===== src/rtl/gen_res_ttl_pulse.sv =====
// Burst generator for programmable-width TTL result pulses. Each rising edge is
// aligned to a rising edge of the 1 MHz reference; all logic runs on clk_100Mz.
module gen_res_ttl_pulse #(
  parameter int WIDTH_W = 8,
  parameter int GAP_W   = 8,
  parameter int NUM_W   = 8
) (
  input  logic               clk_100Mz,
  input  logic               rst,
  input  logic               clk_1Mz,
  input  logic               start,
  input  logic               stop,
  input  logic [WIDTH_W-1:0] width_cfg,
  input  logic [GAP_W-1:0]   gap_cfg,
  input  logic [NUM_W-1:0]   num_cfg,
  output logic               res_ttl1_out,
  output logic               busy,
  output logic               done,
  output logic [NUM_W-1:0]   pulses_sent
);

  localparam logic [2:0] S_IDLE = 3'd0;
  localparam logic [2:0] S_WAIT = 3'd1;
  localparam logic [2:0] S_HIGH = 3'd2;
  localparam logic [2:0] S_GAP  = 3'd3;
  localparam logic [2:0] S_DONE = 3'd4;

  logic [2:0]         state;
  logic               buff_refresh;
  logic               tick;
  logic               accept;
  logic               abort;
  logic [WIDTH_W-1:0] width_q;
  logic [WIDTH_W-1:0] high_cnt;
  logic [GAP_W-1:0]   gap_q;
  logic [GAP_W-1:0]   gap_cnt;
  logic [NUM_W-1:0]   num_q;
  logic [NUM_W-1:0]   sent_next;

  // buff_refresh powers up high so a reference already high at reset release is not a tick
  assign tick      = ~buff_refresh & clk_1Mz;
  assign accept    = (state == S_IDLE) & start & ~stop;
  assign abort     = stop & ((state == S_WAIT) | (state == S_HIGH) | (state == S_GAP));
  assign sent_next = pulses_sent + 1'b1;
  assign busy      = (state != S_IDLE);
  assign done      = (state == S_DONE);

  always_ff @(posedge clk_100Mz) begin
    if (rst) buff_refresh <= 1'b1;
    else     buff_refresh <= clk_1Mz;
  end

  always_ff @(posedge clk_100Mz) begin
    if (accept) begin
      width_q <= width_cfg;
      gap_q   <= gap_cfg;
      num_q   <= num_cfg;
    end
  end

  always_ff @(posedge clk_100Mz) begin
    if (rst) begin
      state        <= S_IDLE;
      res_ttl1_out <= 1'b0;
      pulses_sent  <= '0;
      high_cnt     <= '0;
      gap_cnt      <= '0;
    end else if (abort) begin
      res_ttl1_out <= 1'b0;
      state        <= S_DONE;
    end else begin
      case (state)
        S_IDLE: begin
          if (accept) begin
            pulses_sent <= '0;
            if ((width_cfg == '0) || (num_cfg == '0)) state <= S_DONE;
            else                                      state <= S_WAIT;
          end
        end
        S_WAIT: begin
          if (tick) begin
            high_cnt     <= width_q - 1'b1;
            res_ttl1_out <= 1'b1;
            state        <= S_HIGH;
          end
        end
        S_HIGH: begin
          if (high_cnt == '0) begin
            res_ttl1_out <= 1'b0;
            pulses_sent  <= sent_next;
            if (sent_next == num_q) begin
              state <= S_DONE;
            end else begin
              gap_cnt <= gap_q;
              state   <= S_GAP;
            end
          end else begin
            high_cnt <= high_cnt - 1'b1;
          end
        end
        S_GAP: begin
          // gap is counted in reference ticks seen only after the pulse has ended
          if (gap_cnt == '0) begin
            state <= S_WAIT;
          end else if (tick) begin
            gap_cnt <= gap_cnt - 1'b1;
            if (gap_cnt == GAP_W'(1)) state <= S_WAIT;
          end
        end
        S_DONE:  state <= S_IDLE;
        default: state <= S_IDLE;
      endcase
    end
  end

endmodule

===== config.mk =====
export PLATFORM = asap7
export DESIGN_NAME = gen_res_ttl_pulse
export DESIGN_NICKNAME = d
export VERILOG_FILES = /design/src/rtl/gen_res_ttl_pulse.sv
export SDC_FILE = /design/constraint.sdc
export NUM_CORES = 1
export LEC_CHECK = 0
export BUFFER_PORTS_ARGS = -buffer_cell BUFx4_ASAP7_75t_R
export CORE_ASPECT_RATIO = 1.75
export CORE_UTILIZATION = 50
export CORNER = BC
export DETAILED_ROUTE_END_ITERATION = 10
export GPL_TIMING_DRIVEN = 0
export PLACE_DENSITY = 0.71
export SLEW_MARGIN = 10
export SYNTH_ARGS = -nofsm -noshare
export SYNTH_HDL_FRONTEND = slang
export SYNTH_SLANG_ARGS = --single-unit

===== constraint.sdc =====
# times in ps, capacitances in fF
create_clock -name clk_100Mz -period 290 [get_ports clk_100Mz]
set_input_delay 43.5 -clock clk_100Mz [delete_from_list [all_inputs] [get_ports clk_100Mz]]
set_output_delay 43.5 -clock clk_100Mz [all_outputs]
set_load 5 [all_outputs]

===== asap7_excerpts/config.mk =====
# From asap7/config.mk (excerpt)
# A value set with ?= is a default, which the design's own settings replace.
export DONT_USE_CELLS          = *x1p*_ASAP7* *xp*_ASAP7*
export DONT_USE_CELLS          += SDF* ICG*
export IO_PLACER_H             ?= M4
export IO_PLACER_V             ?= M5
export MIN_ROUTING_LAYER       ?= M2
export MIN_CLK_ROUTING_LAYER   ?= M4
export MAX_ROUTING_LAYER       ?= M7

===== asap7_excerpts/tech.lef =====
# From asap7/lef/asap7_tech_1x_201209.lef (excerpt)
LAYER M1
  TYPE ROUTING ;
  DIRECTION VERTICAL ;
  PITCH 0.036 ;
  WIDTH 0.018 ;
END M1
LAYER M2
  TYPE ROUTING ;
  DIRECTION HORIZONTAL ;
  WIDTH 0.018 ;
  PITCH 0.045 0.036 ;
END M2
LAYER M3
  TYPE ROUTING ;
  DIRECTION VERTICAL ;
  PITCH 0.036 ;
  WIDTH 0.018 ;
END M3
LAYER M4
  TYPE ROUTING ;
  DIRECTION HORIZONTAL ;
  PITCH 0.048 ;
  WIDTH 0.024 ;
END M4
LAYER M5
  TYPE ROUTING ;
  DIRECTION VERTICAL ;
  PITCH 0.048 ;
  WIDTH 0.024 ;
END M5
LAYER M6
  TYPE ROUTING ;
  DIRECTION HORIZONTAL ;
  PITCH 0.064 ;
  WIDTH 0.032 ;
END M6
LAYER M7
  TYPE ROUTING ;
  DIRECTION VERTICAL ;
  PITCH 0.064 ;
  WIDTH 0.032 ;
  TYPE ROUTING ;
  DIRECTION VERTICAL ;
END M7
# From asap7/lef/asap7sc7p5t_28_R_1x_220121a.lef (excerpt)
SITE asap7sc7p5t
  CLASS CORE ;
  SIZE 0.054 BY 0.270 ;
END asap7sc7p5t

===== asap7_excerpts/setRC.tcl =====
# From asap7/setRC.tcl (excerpt)
# kohm/um and fF/um, for estimates until the routed wires are extracted.
set_layer_rc -layer M2 -resistance 4.62311E-02 -capacitance 1.84542E-01
set_layer_rc -layer M3 -resistance 3.63251E-02 -capacitance 1.53955E-01
set_layer_rc -layer M4 -resistance 2.03083E-02 -capacitance 1.89434E-01
set_layer_rc -layer M5 -resistance 1.93005E-02 -capacitance 1.71593E-01
set_layer_rc -layer M6 -resistance 1.18619E-02 -capacitance 1.76146E-01
set_layer_rc -layer M7 -resistance 1.25311E-02 -capacitance 1.47030E-01
set_wire_rc -signal -resistance 3.23151E-02 -capacitance 1.73323E-01
set_wire_rc -clock -resistance 5.13971E-02 -capacitance 1.44549E-01

===== asap7_excerpts/cells.lib =====
/* Parts of the Liberty data used for synthesis and timing (excerpt, values as in the source).
   Cells: for some kinds of gate, the type with the most instances after synthesis of run 1. It also
   covers part of the worst setup path after synthesis of run 1. Some of that path's arcs have their
   delay table, with only the index points near the path's slews and loads. Of an arc's conditions,
   only those that set its delay on the path are kept. Units and nominal conditions, the same in
   each file, are given once. Everything else is left out. */
/* asap7/lib/NLDM/asap7sc7p5t_AO_RVT_FF_nldm_211120.lib.gz */
library (asap7sc7p5t_AO_RVT_FF_nldm_211120) {
  delay_model : table_lookup;
  capacitive_load_unit (1,ff);
  leakage_power_unit : "1pW";
  time_unit : "1ps";
  voltage_unit : "1V";
  input_threshold_pct_fall : 50;
  input_threshold_pct_rise : 50;
  nom_temperature : 0;
  nom_voltage : 0.77;
  output_threshold_pct_fall : 50;
  output_threshold_pct_rise : 50;
  slew_lower_threshold_pct_fall : 10;
  slew_lower_threshold_pct_rise : 10;
  slew_upper_threshold_pct_fall : 90;
  slew_upper_threshold_pct_rise : 90;
  operating_conditions (PVT_0P77V_0C) {
    process : 1;
    temperature : 0;
    voltage : 0.77;
  }
  lu_table_template (delay_template_7x7_x1) {
    variable_1 : input_net_transition;
    variable_2 : total_output_net_capacitance;
  }
  cell (AO21x1_ASAP7_75t_R) {
    area : 0.08748;
    leakage_power () {
      value : 82.0151;
    }
    pin (Y) {
      direction : output;
      function : "(A1 * A2) + (B)";
      timing () {
        related_pin : "B";
        timing_sense : positive_unate;
        timing_type : combinational;
        when : "(!A1 * A2)";
        cell_rise (delay_template_7x7_x1) {
          index_1 ("10, 20, 40");
          index_2 ("0.72, 1.44, 2.88");
          values ( \
            "11.8318, 13.9384, 17.8686", \
            "13.9533, 16.1035, 20.0729", \
            "16.7949, 18.9545, 22.9151" \
          );
        }
      }
    }
    pin (A1) {
      direction : input;
      capacitance : 0.620008;
    }
    pin (A2) {
      direction : input;
      capacitance : 0.634173;
    }
    pin (B) {
      direction : input;
      capacitance : 0.634463;
    }
  }
}
/* asap7/lib/NLDM/asap7sc7p5t_INVBUF_RVT_FF_nldm_220122.lib.gz */
library (asap7sc7p5t_INVBUF_RVT_FF_nldm_211120) {
  cell (INVx1_ASAP7_75t_R) {
    area : 0.04374;
    leakage_power () {
      value : 32.6162;
    }
    pin (Y) {
      direction : output;
      function : "!A";
    }
    pin (A) {
      direction : input;
      capacitance : 0.683716;
    }
  }
}
/* asap7/lib/NLDM/asap7sc7p5t_OA_RVT_FF_nldm_211120.lib.gz */
library (asap7sc7p5t_OA_RVT_FF_nldm_211120) {
  lu_table_template (delay_template_7x7_x1) {
    variable_1 : input_net_transition;
    variable_2 : total_output_net_capacitance;
  }
  cell (OA211x2_ASAP7_75t_R) {
    area : 0.11664;
    pin (Y) {
      direction : output;
      function : "(A1 * B * C) + (A2 * B * C)";
      timing () {
        related_pin : "A2";
        timing_sense : positive_unate;
        timing_type : combinational;
        cell_rise (delay_template_7x7_x1) {
          index_1 ("5, 10");
          index_2 ("1.44, 2.88");
          values ( \
            "18.9111, 21.8162", \
            "20.1129, 22.9737" \
          );
        }
      }
    }
    pin (A1) {
      direction : input;
      capacitance : 0.541166;
    }
    pin (A2) {
      direction : input;
      capacitance : 0.570419;
    }
    pin (B) {
      direction : input;
      capacitance : 0.437017;
    }
    pin (C) {
      direction : input;
      capacitance : 0.447261;
    }
  }
}
/* asap7/lib/NLDM/asap7sc7p5t_SIMPLE_RVT_FF_nldm_211120.lib.gz */
library (asap7sc7p5t_SIMPLE_RVT_FF_nldm_250407) {
  lu_table_template (delay_template_7x7) {
    variable_1 : input_net_transition;
    variable_2 : total_output_net_capacitance;
  }
  cell (NOR2x1_ASAP7_75t_R) {
    area : 0.08748;
    cell_leakage_power : 45.8729;
    leakage_power () {
      value : 45.8729;
    }
    pin (Y) {
      direction : output;
      function : "(!A * !B)";
    }
    pin (A) {
      direction : input;
      capacitance : 1.08944;
    }
    pin (B) {
      direction : input;
      capacitance : 1.10419;
    }
  }
  cell (OR3x1_ASAP7_75t_R) {
    area : 0.08748;
    pin (Y) {
      direction : output;
      function : "(A) + (B) + (C)";
      timing () {
        related_pin : "C";
        timing_sense : positive_unate;
        timing_type : combinational;
        cell_fall (delay_template_7x7) {
          index_1 ("20, 40");
          index_2 ("1.44, 2.88");
          values ( \
            "24.8895, 29.1497", \
            "27.5249, 31.9081" \
          );
        }
      }
    }
    pin (A) {
      direction : input;
      capacitance : 0.653695;
    }
    pin (B) {
      direction : input;
      capacitance : 0.613187;
    }
    pin (C) {
      direction : input;
      capacitance : 0.646268;
    }
  }
  cell (XNOR2x1_ASAP7_75t_R) {
    area : 0.17496;
    pin (Y) {
      direction : output;
      function : "(A * B) + (!A * !B)";
      timing () {
        related_pin : "B";
        timing_sense : positive_unate;
        timing_type : combinational;
        when : "A";
        cell_fall (delay_template_7x7) {
          index_1 ("10, 20");
          index_2 ("0.72, 1.44");
          values ( \
            "14.4769, 16.2106", \
            "17.4439, 19.1772" \
          );
        }
      }
    }
    pin (A) {
      direction : input;
      capacitance : 1.68122;
    }
    pin (B) {
      direction : input;
      capacitance : 1.69924;
    }
  }
}
/* asap7/lib/NLDM/asap7sc7p5t_SEQ_RVT_FF_nldm_220123.lib */
library (asap7sc7p5t_SEQ_RVT_FF_nldm_220123) {
  lu_table_template (delay_template_7x7) {
    variable_1 : input_net_transition;
    variable_2 : total_output_net_capacitance;
  }
  cell (DFFHQNx1_ASAP7_75t_R) {
    area : 0.2916;
    leakage_power () {
      value : 150.698;
    }
    pin (QN) {
      direction : output;
      function : "IQN";
      timing () {
        related_pin : "CLK";
        timing_sense : non_unate;
        timing_type : rising_edge;
        cell_fall (delay_template_7x7) {
          index_1 ("5, 10, 20");
          index_2 ("2.88, 5.76, 11.52");
          values ( \
            "41.5655, 50.4255, 65.2031", \
            "43.095, 51.954, 66.7169", \
            "45.8049, 54.6668, 69.46" \
          );
        }
      }
    }
    pin (CLK) {
      direction : input;
      capacitance : 0.52201;
    }
    pin (D) {
      direction : input;
      capacitance : 0.62135;
    }
    ff (IQN,IQNN) {
      clocked_on : "CLK";
      next_state : "!D";
    }
  }
}

Use of the excerpt's cells after synthesis of run 1.
Instances and area: DFFHQNx1 (number 53, area 15.455 um^2); AO21x1 (number 44, area 3.849 um^2); NOR2x1 (number 34, area 2.974 um^2); INVx1 (number 32, area 1.400 um^2); OA211x2 (number 23, area 2.683 um^2); OR3x1 (number 14, area 1.225 um^2); XNOR2x1 (number 1, area 0.175 um^2); other types (27) (number 167, area 17.948 um^2); all cells (number 368, area 45.708 um^2).

Cell delays on the worst setup path before layout of run 1. No wires, ideal clock.

Kind: flip-flop to flip-flop. Launch clock arrival: 0.0 ps.

Arc by arc: DFFHQNx1 (arc CLK to QN, transitions rise to fall, input transition 0.0 ps, fanout 6, output load 4.14 fF, arc delay 43.9 ps, output arrival 43.9 ps); OR5x1 (arc E to Y, transitions fall to fall, input transition 30.6 ps, fanout 4, output load 2.96 fF, arc delay 43.6 ps, output arrival 87.5 ps); OR3x1 (arc C to Y, transitions fall to fall, input transition 23.2 ps, fanout 2, output load 2.35 fF, arc delay 28.0 ps, output arrival 115.5 ps); XNOR2x1 (arc B to Y, transitions fall to fall, input transition 16.6 ps, fanout 1, output load 1.06 fF, arc delay 17.3 ps, output arrival 132.8 ps); AOI211x1 (arc C to Y, transitions fall to rise, input transition 11.1 ps, fanout 4, output load 3.61 fF, arc delay 21.5 ps, output arrival 154.3 ps); AO31x2 (arc A2 to Y, transitions rise to rise, input transition 37.8 ps, fanout 9, output load 6.28 fF, arc delay 28.9 ps, output arrival 183.2 ps); AO21x1 (arc B to Y, transitions rise to rise, input transition 23.6 ps, fanout 1, output load 0.57 fF, arc delay 14.0 ps, output arrival 197.2 ps); OA211x2 (arc A2 to Y, transitions rise to rise, input transition 7.3 ps, fanout 1, output load 0.62 fF, arc delay 17.8 ps, output arrival 215.0 ps).

Arrival time: 215.0 ps. Data required time: 274.8 ps. Slack: 59.8 ps.

==> flow_metrics.tcl, run 1 <==
set metrics [dict create \
    fin_crit_ps 246 \
    yosysWarnings 1 \
    synth.cell_area_um2 45.7 \
    rows 46 \
    layout_setup_ws_ps 44.4 \
    hp-class "in -> reg" \
    wl_per_cell_um 1.81 \
    grt_pass1_vias 3283 \
    synth-simple-area-share_pct 28.5 \
    power.total_w 0.00150 \
    cts_tree "done" \
    post-route-period-util_pct 84.7 \
    grt_pass1_wl_mm 1.47 \
    yosysSeqAreaShare_pct 33.8 \
    syn_nets 397 \
    cts-resized-gates 0 \
    port_buffers 39 \
    grt-ovfl-total 0 \
    grt_util_m2_pct 16.7 \
    drt_first_pass_iters 4 \
    reg2reg_slack_ps 44 \
    worst_ep_required_time_ps 328 \
    vias 3436 \
    drv_slew 0 \
    whs_ps 15.1 \
    synth_adder_area_share_pct 0 \
    wl_um 916 \
    grtUsagem3_pct 19.3 \
    crit_fanout 9 \
    path_clk_slew_ps 23 \
    diodes 0 \
    htree_levels 2 \
    num-nets-final 443 \
    clock_sinks 53 \
    p_per_area_nw_per_um2 28100 \
    synth_seq_cells 53 \
    fp.dieH_um 14.6 \
    die_w_um 9.23 \
    syn_to_final_growth_pct 16.2 \
    status "finished, final reports clean" \
    ys_types 34 \
    totalNegativeSetupSlack_ps 0 \
    gp_congestion 0.562 \
    whs_endpoint "num_q[2]" \
    critPathCaptureType "register" \
    start_kind "register" \
    wl_m2_um 318 \
    track_usage_pct 8.51 \
    route.m4.wl_um 59 \
    postCtsSetupBuffers 0 \
    r2r_start "pulses_sent[4]" \
    setup_violations 0 \
    finalClockSkew_ps 3.28 \
    grt_max_degree 17 \
    initial_utilization_pct 51.2 \
    max_freq_mhz 4070 \
    dieArea_um2 135 \
    cts-root-buf "BUFx4" \
    r2r_end "gap_cnt[0]" \
    clk_path_buf_depth 2 \
    pin_count 40 \
    cap_violations 0 \
    numCtsBuffers 5 \
    dp_hpwl_um 710 \
    leakagePower_nw 34.5 \
    hp-start "num_cfg[2]" \
    r2r_cells 7 \
    hold_violations 0 \
    dr_wl_m3_um 501 \
    synth_comb_area_leader "simple AND/OR/NAND/NOR gates" \
    cp.arrival_ps 283 \
    syn-instance-count 368 \
    final_common_cell "DFFHQNx1" \
    grt.busiest_layer "M3" \
    final_cell_mix "53 x DFFHQNx1, 44 x AO21x1, 44 x BUFx4" \
    syn_area_per_cell_um2 0.124 \
    drtIter0Drc 39 \
    worst_slew_pin_slew_ps 61.3 \
    worstHoldPathCells 2 \
    use_m4_pct 1.97 \
    place_ws_ps 44.5 \
    synth_compound_area_share_pct 25.3 \
    drive_above_1_share_pct 35.4 \
    synth_xor_xnor_area_share_pct 6.35 \
    postRouteAntennaNets 0 \
    drc_errors 0 \
    holdBufCountCts 0 \
    ir_drop_uv 4910 \
    insertion_delay_ps 45 \
    grt_setup_unrepaired "no" \
    via_per_inst 6.78 \
    core_region_area_um2 89.2 \
    critical_path_class "reg -> reg" \
    relSlewSlack_pct 80.8 \
]
registers in the layout, summed over array words and instances (netlist names):
name,count
res_ttl1_out,1
high_cnt,8
width_q,8
gap_q,8
buff_refresh,1
pulses_sent,8
state,3
gap_cnt,8
num_q,8
synthesized netlist by cell type (all sizes together):
cell    number  area share, %
OR3         14            2.7
AND2        13            2.5
OA21        16            3.6
AO21        50            9.8
XOR2         4            1.4
NAND2       23            4.4
OR4         10            2.3
AND3        22            4.2
AOI22        1           0.32
DFFHQN      53             34
INV         32            3.1
AND4        12            2.7
OAI21        3           0.77
NOR3         1           0.35
NAND3        3            1.1
AND5         1           0.26
AOI211       2           0.77
OAI22        1           0.32
AOI221       1           0.45
AO31         1           0.51
OR2          3           0.57
OA211       23            5.9
OR5          3           0.77
XNOR2       14            4.9
AOI21        8            2.0
BUF         17            2.9
NOR2        35            6.8
OA31         2           0.96
how the worst max path moves through the flow:
| stage | start | to | slack, ps | cells after the start |
|---|---|---|---|---|
| 2_1_floorplan | pulses_sent[4] | gap_cnt[0] | 60 | 7 |
| 3_3_place_gp | pulses_sent[4] | gap_cnt[0] | 45 | 7 |
| 3_5_place_dp | pulses_sent[4] | gap_cnt[0] | 45 | 7 |
| 4_1_cts | pulses_sent[4] | gap_cnt[0] | 47 | 7 |
| 5_1_grt | pulses_sent[2] | gap_cnt[3] | 38 | 7 |
| 6_report | pulses_sent[4] | gap_cnt[0] | 44 | 7 |
kinds of logic (layout without fill, tap and decap cells):
| group | after synthesis | count (layout) |
|---|---|---|
| flops | 53 | 53 |
| compound gates | 108 | 108 |
| xor+xnor | 18 | 18 |
| simple gates | 140 | 140 |
| buf+inv | 49 | 96 |
area by class of cell:
class                      instances  area (um^2)
timing repair buffer              39         3.98
multi-input combinational        266         27.5
clock buffer                       6        0.583
inverter                          32         1.40
buffer                            17         1.33
sequential                        53         15.5
fill                             516         36.1
tap                               92         2.68
clock inverter                     2        0.175
per-stage QoR:
step | cells | util (%) | area (um^2)
after floorplan | 368 | - | 45.7
after global placement | 499 | 58.7 | 52.4
after detailed placement | 499 | 58.7 | 52.4
after CTS | 507 | 59.6 | 53.1
after global routing | 507 | 59.6 | 53.1
final | 507 | 59.6 | 53.1
metal layers:
metal / vias up / share of wire, %
M7: - / 0
M6: 0 / 0
M5: 0 / 4.0
M4: 33 / 6.4
M3: 160 / 55
M2: 1863 / 35
M1: 1380 / -
worst max-delay path, stage by stage, from the launching register on:
cell	delay [ps]
DFFHQNx1	53
OR5x1	46
NOR2x1	19
XNOR2x2	29
AOI211x1	24
AO31x2	31
AO21x1	15
OA211x2	18
where the power goes:
group | total, W | internal [W] | switching [W]
clock network | 0.000147 | 0.0000511 | 0.0000961
registers | 0.000533 | 0.000438 | 0.0000941
logic | 0.000815 | 0.000429 | 0.000386
Note: power is estimated with default switching activity, not from simulation.
==> run 2: changes to the inputs <==
==> constraint.sdc (replaced) <==
# times in ps, capacitances in fF
create_clock -name clk_100Mz -period 240 [get_ports clk_100Mz]
set_input_delay 36 -clock clk_100Mz [delete_from_list [all_inputs] [get_ports clk_100Mz]]
set_output_delay 36 -clock clk_100Mz [all_outputs]
set_load 5 [all_outputs]
==> flow_metrics.tcl, run 2 (synthesis results as in run 1) <==
set metrics [dict create \
    post-route-period-util_pct 99.2 \
    setup_violations 0 \
    r2r_cells 7 \
    path_clk_slew_ps 23 \
    post-route-util_pct 60.4 \
    drt_first_pass_iters 4 \
    numCtsBuffers 5 \
    cap_violations 0 \
    reg2reg_slack_ps 2 \
    dieArea_um2 135 \
    clk_path_buf_depth 2 \
    finalClockSkew_ps 2.96 \
    relSlewSlack_pct 80.4 \
    fillers 517 \
    dp_cells 499 \
    status "finished, final reports clean" \
    final_common_cell "DFFHQNx1" \
    postRouteAntennaNets 0 \
    diodes 0 \
    cp_slowest_cell "DFFHQNx2" \
    wl_per_cell_um 1.81 \
    core_region_area_um2 89.2 \
    drtIter0Drc 34 \
    die_w_um 9.23 \
    power.total_w 0.00182 \
    grt_setup_unrepaired "yes" \
    drv_slew 0 \
    max_stage_delay_ps 52 \
    grt_max_degree 17 \
    dp_hpwl_um 710 \
    cts-root-buf "BUFx4" \
    crit_fanout 5 \
    multi_input_area_um2 27.8 \
    track_usage_pct 8.54 \
    drc_errors 0 \
    via_per_inst 6.74 \
    clock_sinks 53 \
    num-nets-final 448 \
    cts_tree "done" \
    critical_path_class "reg -> reg" \
    critPathCaptureType "register" \
    cp.arrival_ps 278 \
    grt-ovfl-total 0 \
    max_freq_mhz 4200 \
    holdBufCountCts 0 \
    grt_pass1_vias 3298 \
    regArea_um2 15.5 \
    fin_crit_ps 238 \
    crit_path_cell_trace "OR5x1 -> OR3x1 -> XNOR2x1 -> AOI211x1 -> AO31x2 -> AO21x1 -> OA211x2" \
    initial_utilization_pct 51.2 \
    ir_drop_uv 6270 \
    fin_area_um2 53.9 \
    final_cells 512 \
    pin_count 40 \
    worst_ep_required_time_ps 280 \
    leakagePower_nw 35.5 \
    rows 46 \
    placed_area_um2 52.4 \
    syn_to_final_growth_pct 17.8 \
    grt_pass1_wl_mm 1.48 \
    start_kind "register" \
    gp_congestion 0.562 \
    port_buffers 39 \
    wl_um 929 \
    worst_slew_pin_slew_ps 62.7 \
    final_cell_mix "48 x DFFHQNx1, 44 x AO21x1, 44 x BUFx4" \
    htree_levels 2 \
    insertion_delay_ps 45 \
    drive_above_1_share_pct 37.9 \
    vias 3451 \
    whs_ps 7.25 \
    hp-class "in -> reg" \
    p_per_area_nw_per_um2 33800 \
    cp-endpoint "gap_cnt[0]" \
    hold_violations 0 \
    cp-startpoint "pulses_sent[3]" \
    r2r_start "pulses_sent[3]" \
    r2r_end "gap_cnt[0]" \
    fp.dieH_um 14.6 \
]
-- run 2: cell count changes in the layout (fill, tap and decap cells not counted) --
cell      change
DFFHQNx1      -5
BUFx3         +4
NOR2x2        +1
NOR2x1        -1
AND3x2        +1
AND3x1        -1
AO31x2        +1
DFFHQNx2      +5
-- run 2: critical path: cells and delay by family (launching register included) --
family | cells | cell delay [ps]
xor gates and xnor gates | 1 | 18
DFF | 1 | 52
AOI/OAI and AO/OA | 4 | 87
and+or+nand+nor | 2 | 74
-- run 2: how the worst min path moves through the flow --
stage	cells past startpoint	slack (ps)	startpoint	end
2_1_floorplan	1	40	width_cfg[0]	width_q[0]
3_3_place_gp	2	50	width_q[4]	width_q[4]
3_5_place_dp	2	51	width_q[4]	width_q[4]
4_1_cts	2	7	gap_cfg[4]	gap_q[4]
5_1_grt	2	5	gap_cfg[3]	gap_q[3]
6_report	2	7	gap_cfg[3]	gap_q[3]
-- run 2: layer usage --
| layer | share of wire, % | routed length (um) | track usage [%] | vias to the layer above |
|---|---|---|---|---|
| M7 | 0 | 0 | 0 | - |
| M4 | 6.9 | 64 | 1.97 | 33 |
| M3 | 54 | 502 | 19.4 | 171 |
| M5 | 4.0 | 37 | 3.03 | 0 |
| M2 | 35 | 325 | 16.6 | 1854 |
| M6 | 0 | 0 | 0 | 0 |
| M1 | - | - | - | 1393 |
-- run 2: cell type report --
type	count	area share (%)
Multi-Input combinational cell	267	51.7
Sequential cell	53	28.8
Timing Repair Buffer	43	8.04
Tap cell	92	4.98
Inverter	32	2.60
Buffer	17	2.46
Clock buffer	6	1.08
Clock inverter	2	0.325
-- run 2: repair_timing --
item,CTS,global route
setup endpoints to repair,7,8
pin swaps,2,6
resized for setup,3,4
setup buffers,3,1
cloned,0,1
-- run 2: per-stage QoR --
stage               setup TNS [ps]  worst slack (ps)
CTS                              0              1.24
global placement             -27.5             -5.32
detailed placement           -29.7             -5.47
floorplan                        0              9.75
finish                           0              1.90
global route                 -26.6             -4.39
-- run 2: power breakdown --
part           leakage [nW]  total (W)  internal, W  switching (W)
Clock                 0.554   0.000177    0.0000617       0.000115
Sequential             8.71   0.000644     0.000530       0.000113
Combinational          26.2    0.00100     0.000524       0.000477
Total                  35.5    0.00182      0.00112       0.000706
==> run 3: changes to the inputs <==
--- a/config.mk
+++ b/config.mk
@@ -12,6 +12,8 @@
 export DETAILED_ROUTE_END_ITERATION = 10
 export GPL_TIMING_DRIVEN = 0
 export PLACE_DENSITY = 0.71
+export SETUP_SLACK_MARGIN = 50.0
+export SKIP_LAST_GASP = 1
 export SLEW_MARGIN = 10
 export SYNTH_ARGS = -nofsm -noshare
 export SYNTH_HDL_FRONTEND = slang
==> flow_metrics.tcl, run 3 (synthesis results as in run 1) <==
set metrics [dict create \
    vias 3692 \
    final_common_cell "BUFx3" \
    dp_hpwl_um 727 \
    whs_endpoint "gap_q[5]" \
    worstHoldPathCells 2 \
    crit_fanout 9 \
    post-route-period-util_pct 99.1 \
    regArea_um2 15.6 \
    drv_slew 0 \
    status "finished, final reports clean" \
    critPathCaptureType "register" \
    placed_area_um2 52.9 \
    initial_utilization_pct 51.2 \
    grt_max_degree 17 \
    grt_pass1_vias 3691 \
    clock_sinks 53 \
    core_region_area_um2 89.2 \
    postRouteAntennaNets 0 \
    worst_slew_pin_slew_ps 47.8 \
    dieArea_um2 135 \
    leakagePower_nw 46.5 \
    hp-class "in -> reg" \
    drt_first_pass_iters 4 \
    grt_setup_unrepaired "yes" \
    final_cell_mix "49 x BUFx3, 46 x DFFHQNx1, 42 x AO21x1, 42 x BUFx4, 34 x NOR2x1" \
    grt-ovfl-total 0 \
    num-nets-final 506 \
    grt_pass1_wl_mm 1.65 \
    wl_mm 1.04 \
    hp-start "gap_cfg[5]" \
    r2r_cells 7 \
    insertion_delay_ps 45 \
    critical_path_class "reg -> reg" \
    via_per_inst 6.48 \
    clk_path_buf_depth 2 \
    ir_drop_uv 8800 \
    syn_to_final_growth_pct 34.7 \
    reg2reg_slack_ps 2 \
    fp.dieH_um 14.6 \
    worst_ep_required_time_ps 277 \
    drc_errors 0 \
    fin_area_um2 61.6 \
    cts-root-buf "BUFx4" \
    fin_crit_ps 238 \
    relSlewSlack_pct 85.1 \
    cap_violations 0 \
    multi_input_area_um2 28.8 \
    r2r_end "gap_cnt[0]" \
    setup_violations 0 \
    pin_count 40 \
    post-route-util_pct 69.0 \
    hold_violations 0 \
    port_buffers 39 \
    max_freq_mhz 4200 \
    cts_tree "done" \
    start_kind "register" \
    r2r_start "pulses_sent[3]" \
    fillers 471 \
    numCtsBuffers 5 \
    diodes 0 \
    drive_above_1_share_pct 49.6 \
    p_per_area_nw_per_um2 35200 \
    die_w_um 9.23 \
    finalClockSkew_ps 4.16 \
    drtIter0Drc 76 \
    htree_levels 2 \
    wl_per_cell_um 1.82 \
    dp_cells 499 \
    final_cells 570 \
    path_clk_slew_ps 23 \
    rows 46 \
    track_usage_pct 9.43 \
    cp.arrival_ps 275 \
    gp_congestion 0.571 \
]
[run 3: cell count changes in the layout (fill, tap and decap cells not counted), moves of 3 or more]
cell and change:
AND2x2 -4, AND2x4 +4, AND4x1 -3, AND4x2 +3, BUFx2 -9, BUFx3 +44
BUFx4f +3, BUFx6f +21, INVx1 -3, NAND2x1 -8, NAND2x2 +9
[run 3: what timing repair did]
item,CTS,global route
gates cloned,1,0
endpoints found under the hold margin,0,0
hold buffers,0,0
setup buffers,29,33
resized for setup,42,19
endpoints found under the setup margin,47,50
pin swaps,25,34
[run 3: worst max-delay path, stage by stage, from the launching register on]
cell,delay [ps]
DFFHQNx2,51
OR5x1,44
OR3x1,29
XNOR2x1,18
AOI211x1,23
AO31x2,29
AO21x1,15
OA211x2,18
[run 3: area by class of cell]
class | count | share of cell area [%]
repair buffers | 101 | 16.7
multi-input cells | 267 | 46.8
clock inverters | 2 | 0.237
flip-flops and latches | 53 | 25.3
well taps | 92 | 4.36
clock buffers | 6 | 1.21
plain buffers | 17 | 3.06
inverters | 32 | 2.39
[run 3: per-layer routing]
| layer | routed length [um] | track usage [%] | up-vias |
|---|---|---|---|
| M3 | 586 | 23.0 | 177 |
| M5 | 36 | 2.46 | 0 |
| M1 | - | - | 1506 |
| M6 | 0 | 0 | 0 |
| M4 | 56 | 2.12 | 32 |
| M7 | 0 | 0 | - |
| M2 | 356 | 17.4 | 1977 |
[run 3: where the power goes]
group,total [W],switching [W],internal [W],leakage [nW]
logic,0.00133,0.000572,0.000759,37.0
clock network,0.000195,0.000112,0.0000832,0.707
registers,0.000643,0.000112,0.000531,8.80
[run 3: worst max-delay path by stage]
| stage | startpoint | to | slack, ps | depth (start not counted) |
|---|---|---|---|---|
| global route | pulses_sent[3] | gap_cnt[0] | -3 | 7 |
| global placement | pulses_sent[4] | gap_cnt[0] | -3 | 7 |
| finish | pulses_sent[3] | gap_cnt[0] | 2 | 7 |
| CTS | pulses_sent[3] | gap_cnt[0] | 1 | 7 |
| detailed placement | pulses_sent[4] | gap_cnt[0] | -4 | 7 |
| floorplan | pulses_sent[4] | gap_cnt[0] | 11 | 7 |
[run 3: stage by stage]
| step | hold WS, ps | setup TNS, ps | setup WS, ps | total power, W |
|---|---|---|---|---|
| 4_1_cts | 7.51 | 0 | 1.40 | 0.00206 |
| 5_1_grt | 5.96 | -10.8 | -2.87 | 0.00223 |
| 2_1_floorplan | 39.6 | 0 | 11.4 | 0.00155 |
| 3_3_place_gp | 49.9 | -14.7 | -3.11 | 0.00166 |
| 6_report | 7.56 | 0 | 2.07 | 0.00217 |
| 3_5_place_dp | 50.3 | -19.3 | -3.60 | 0.00167 |
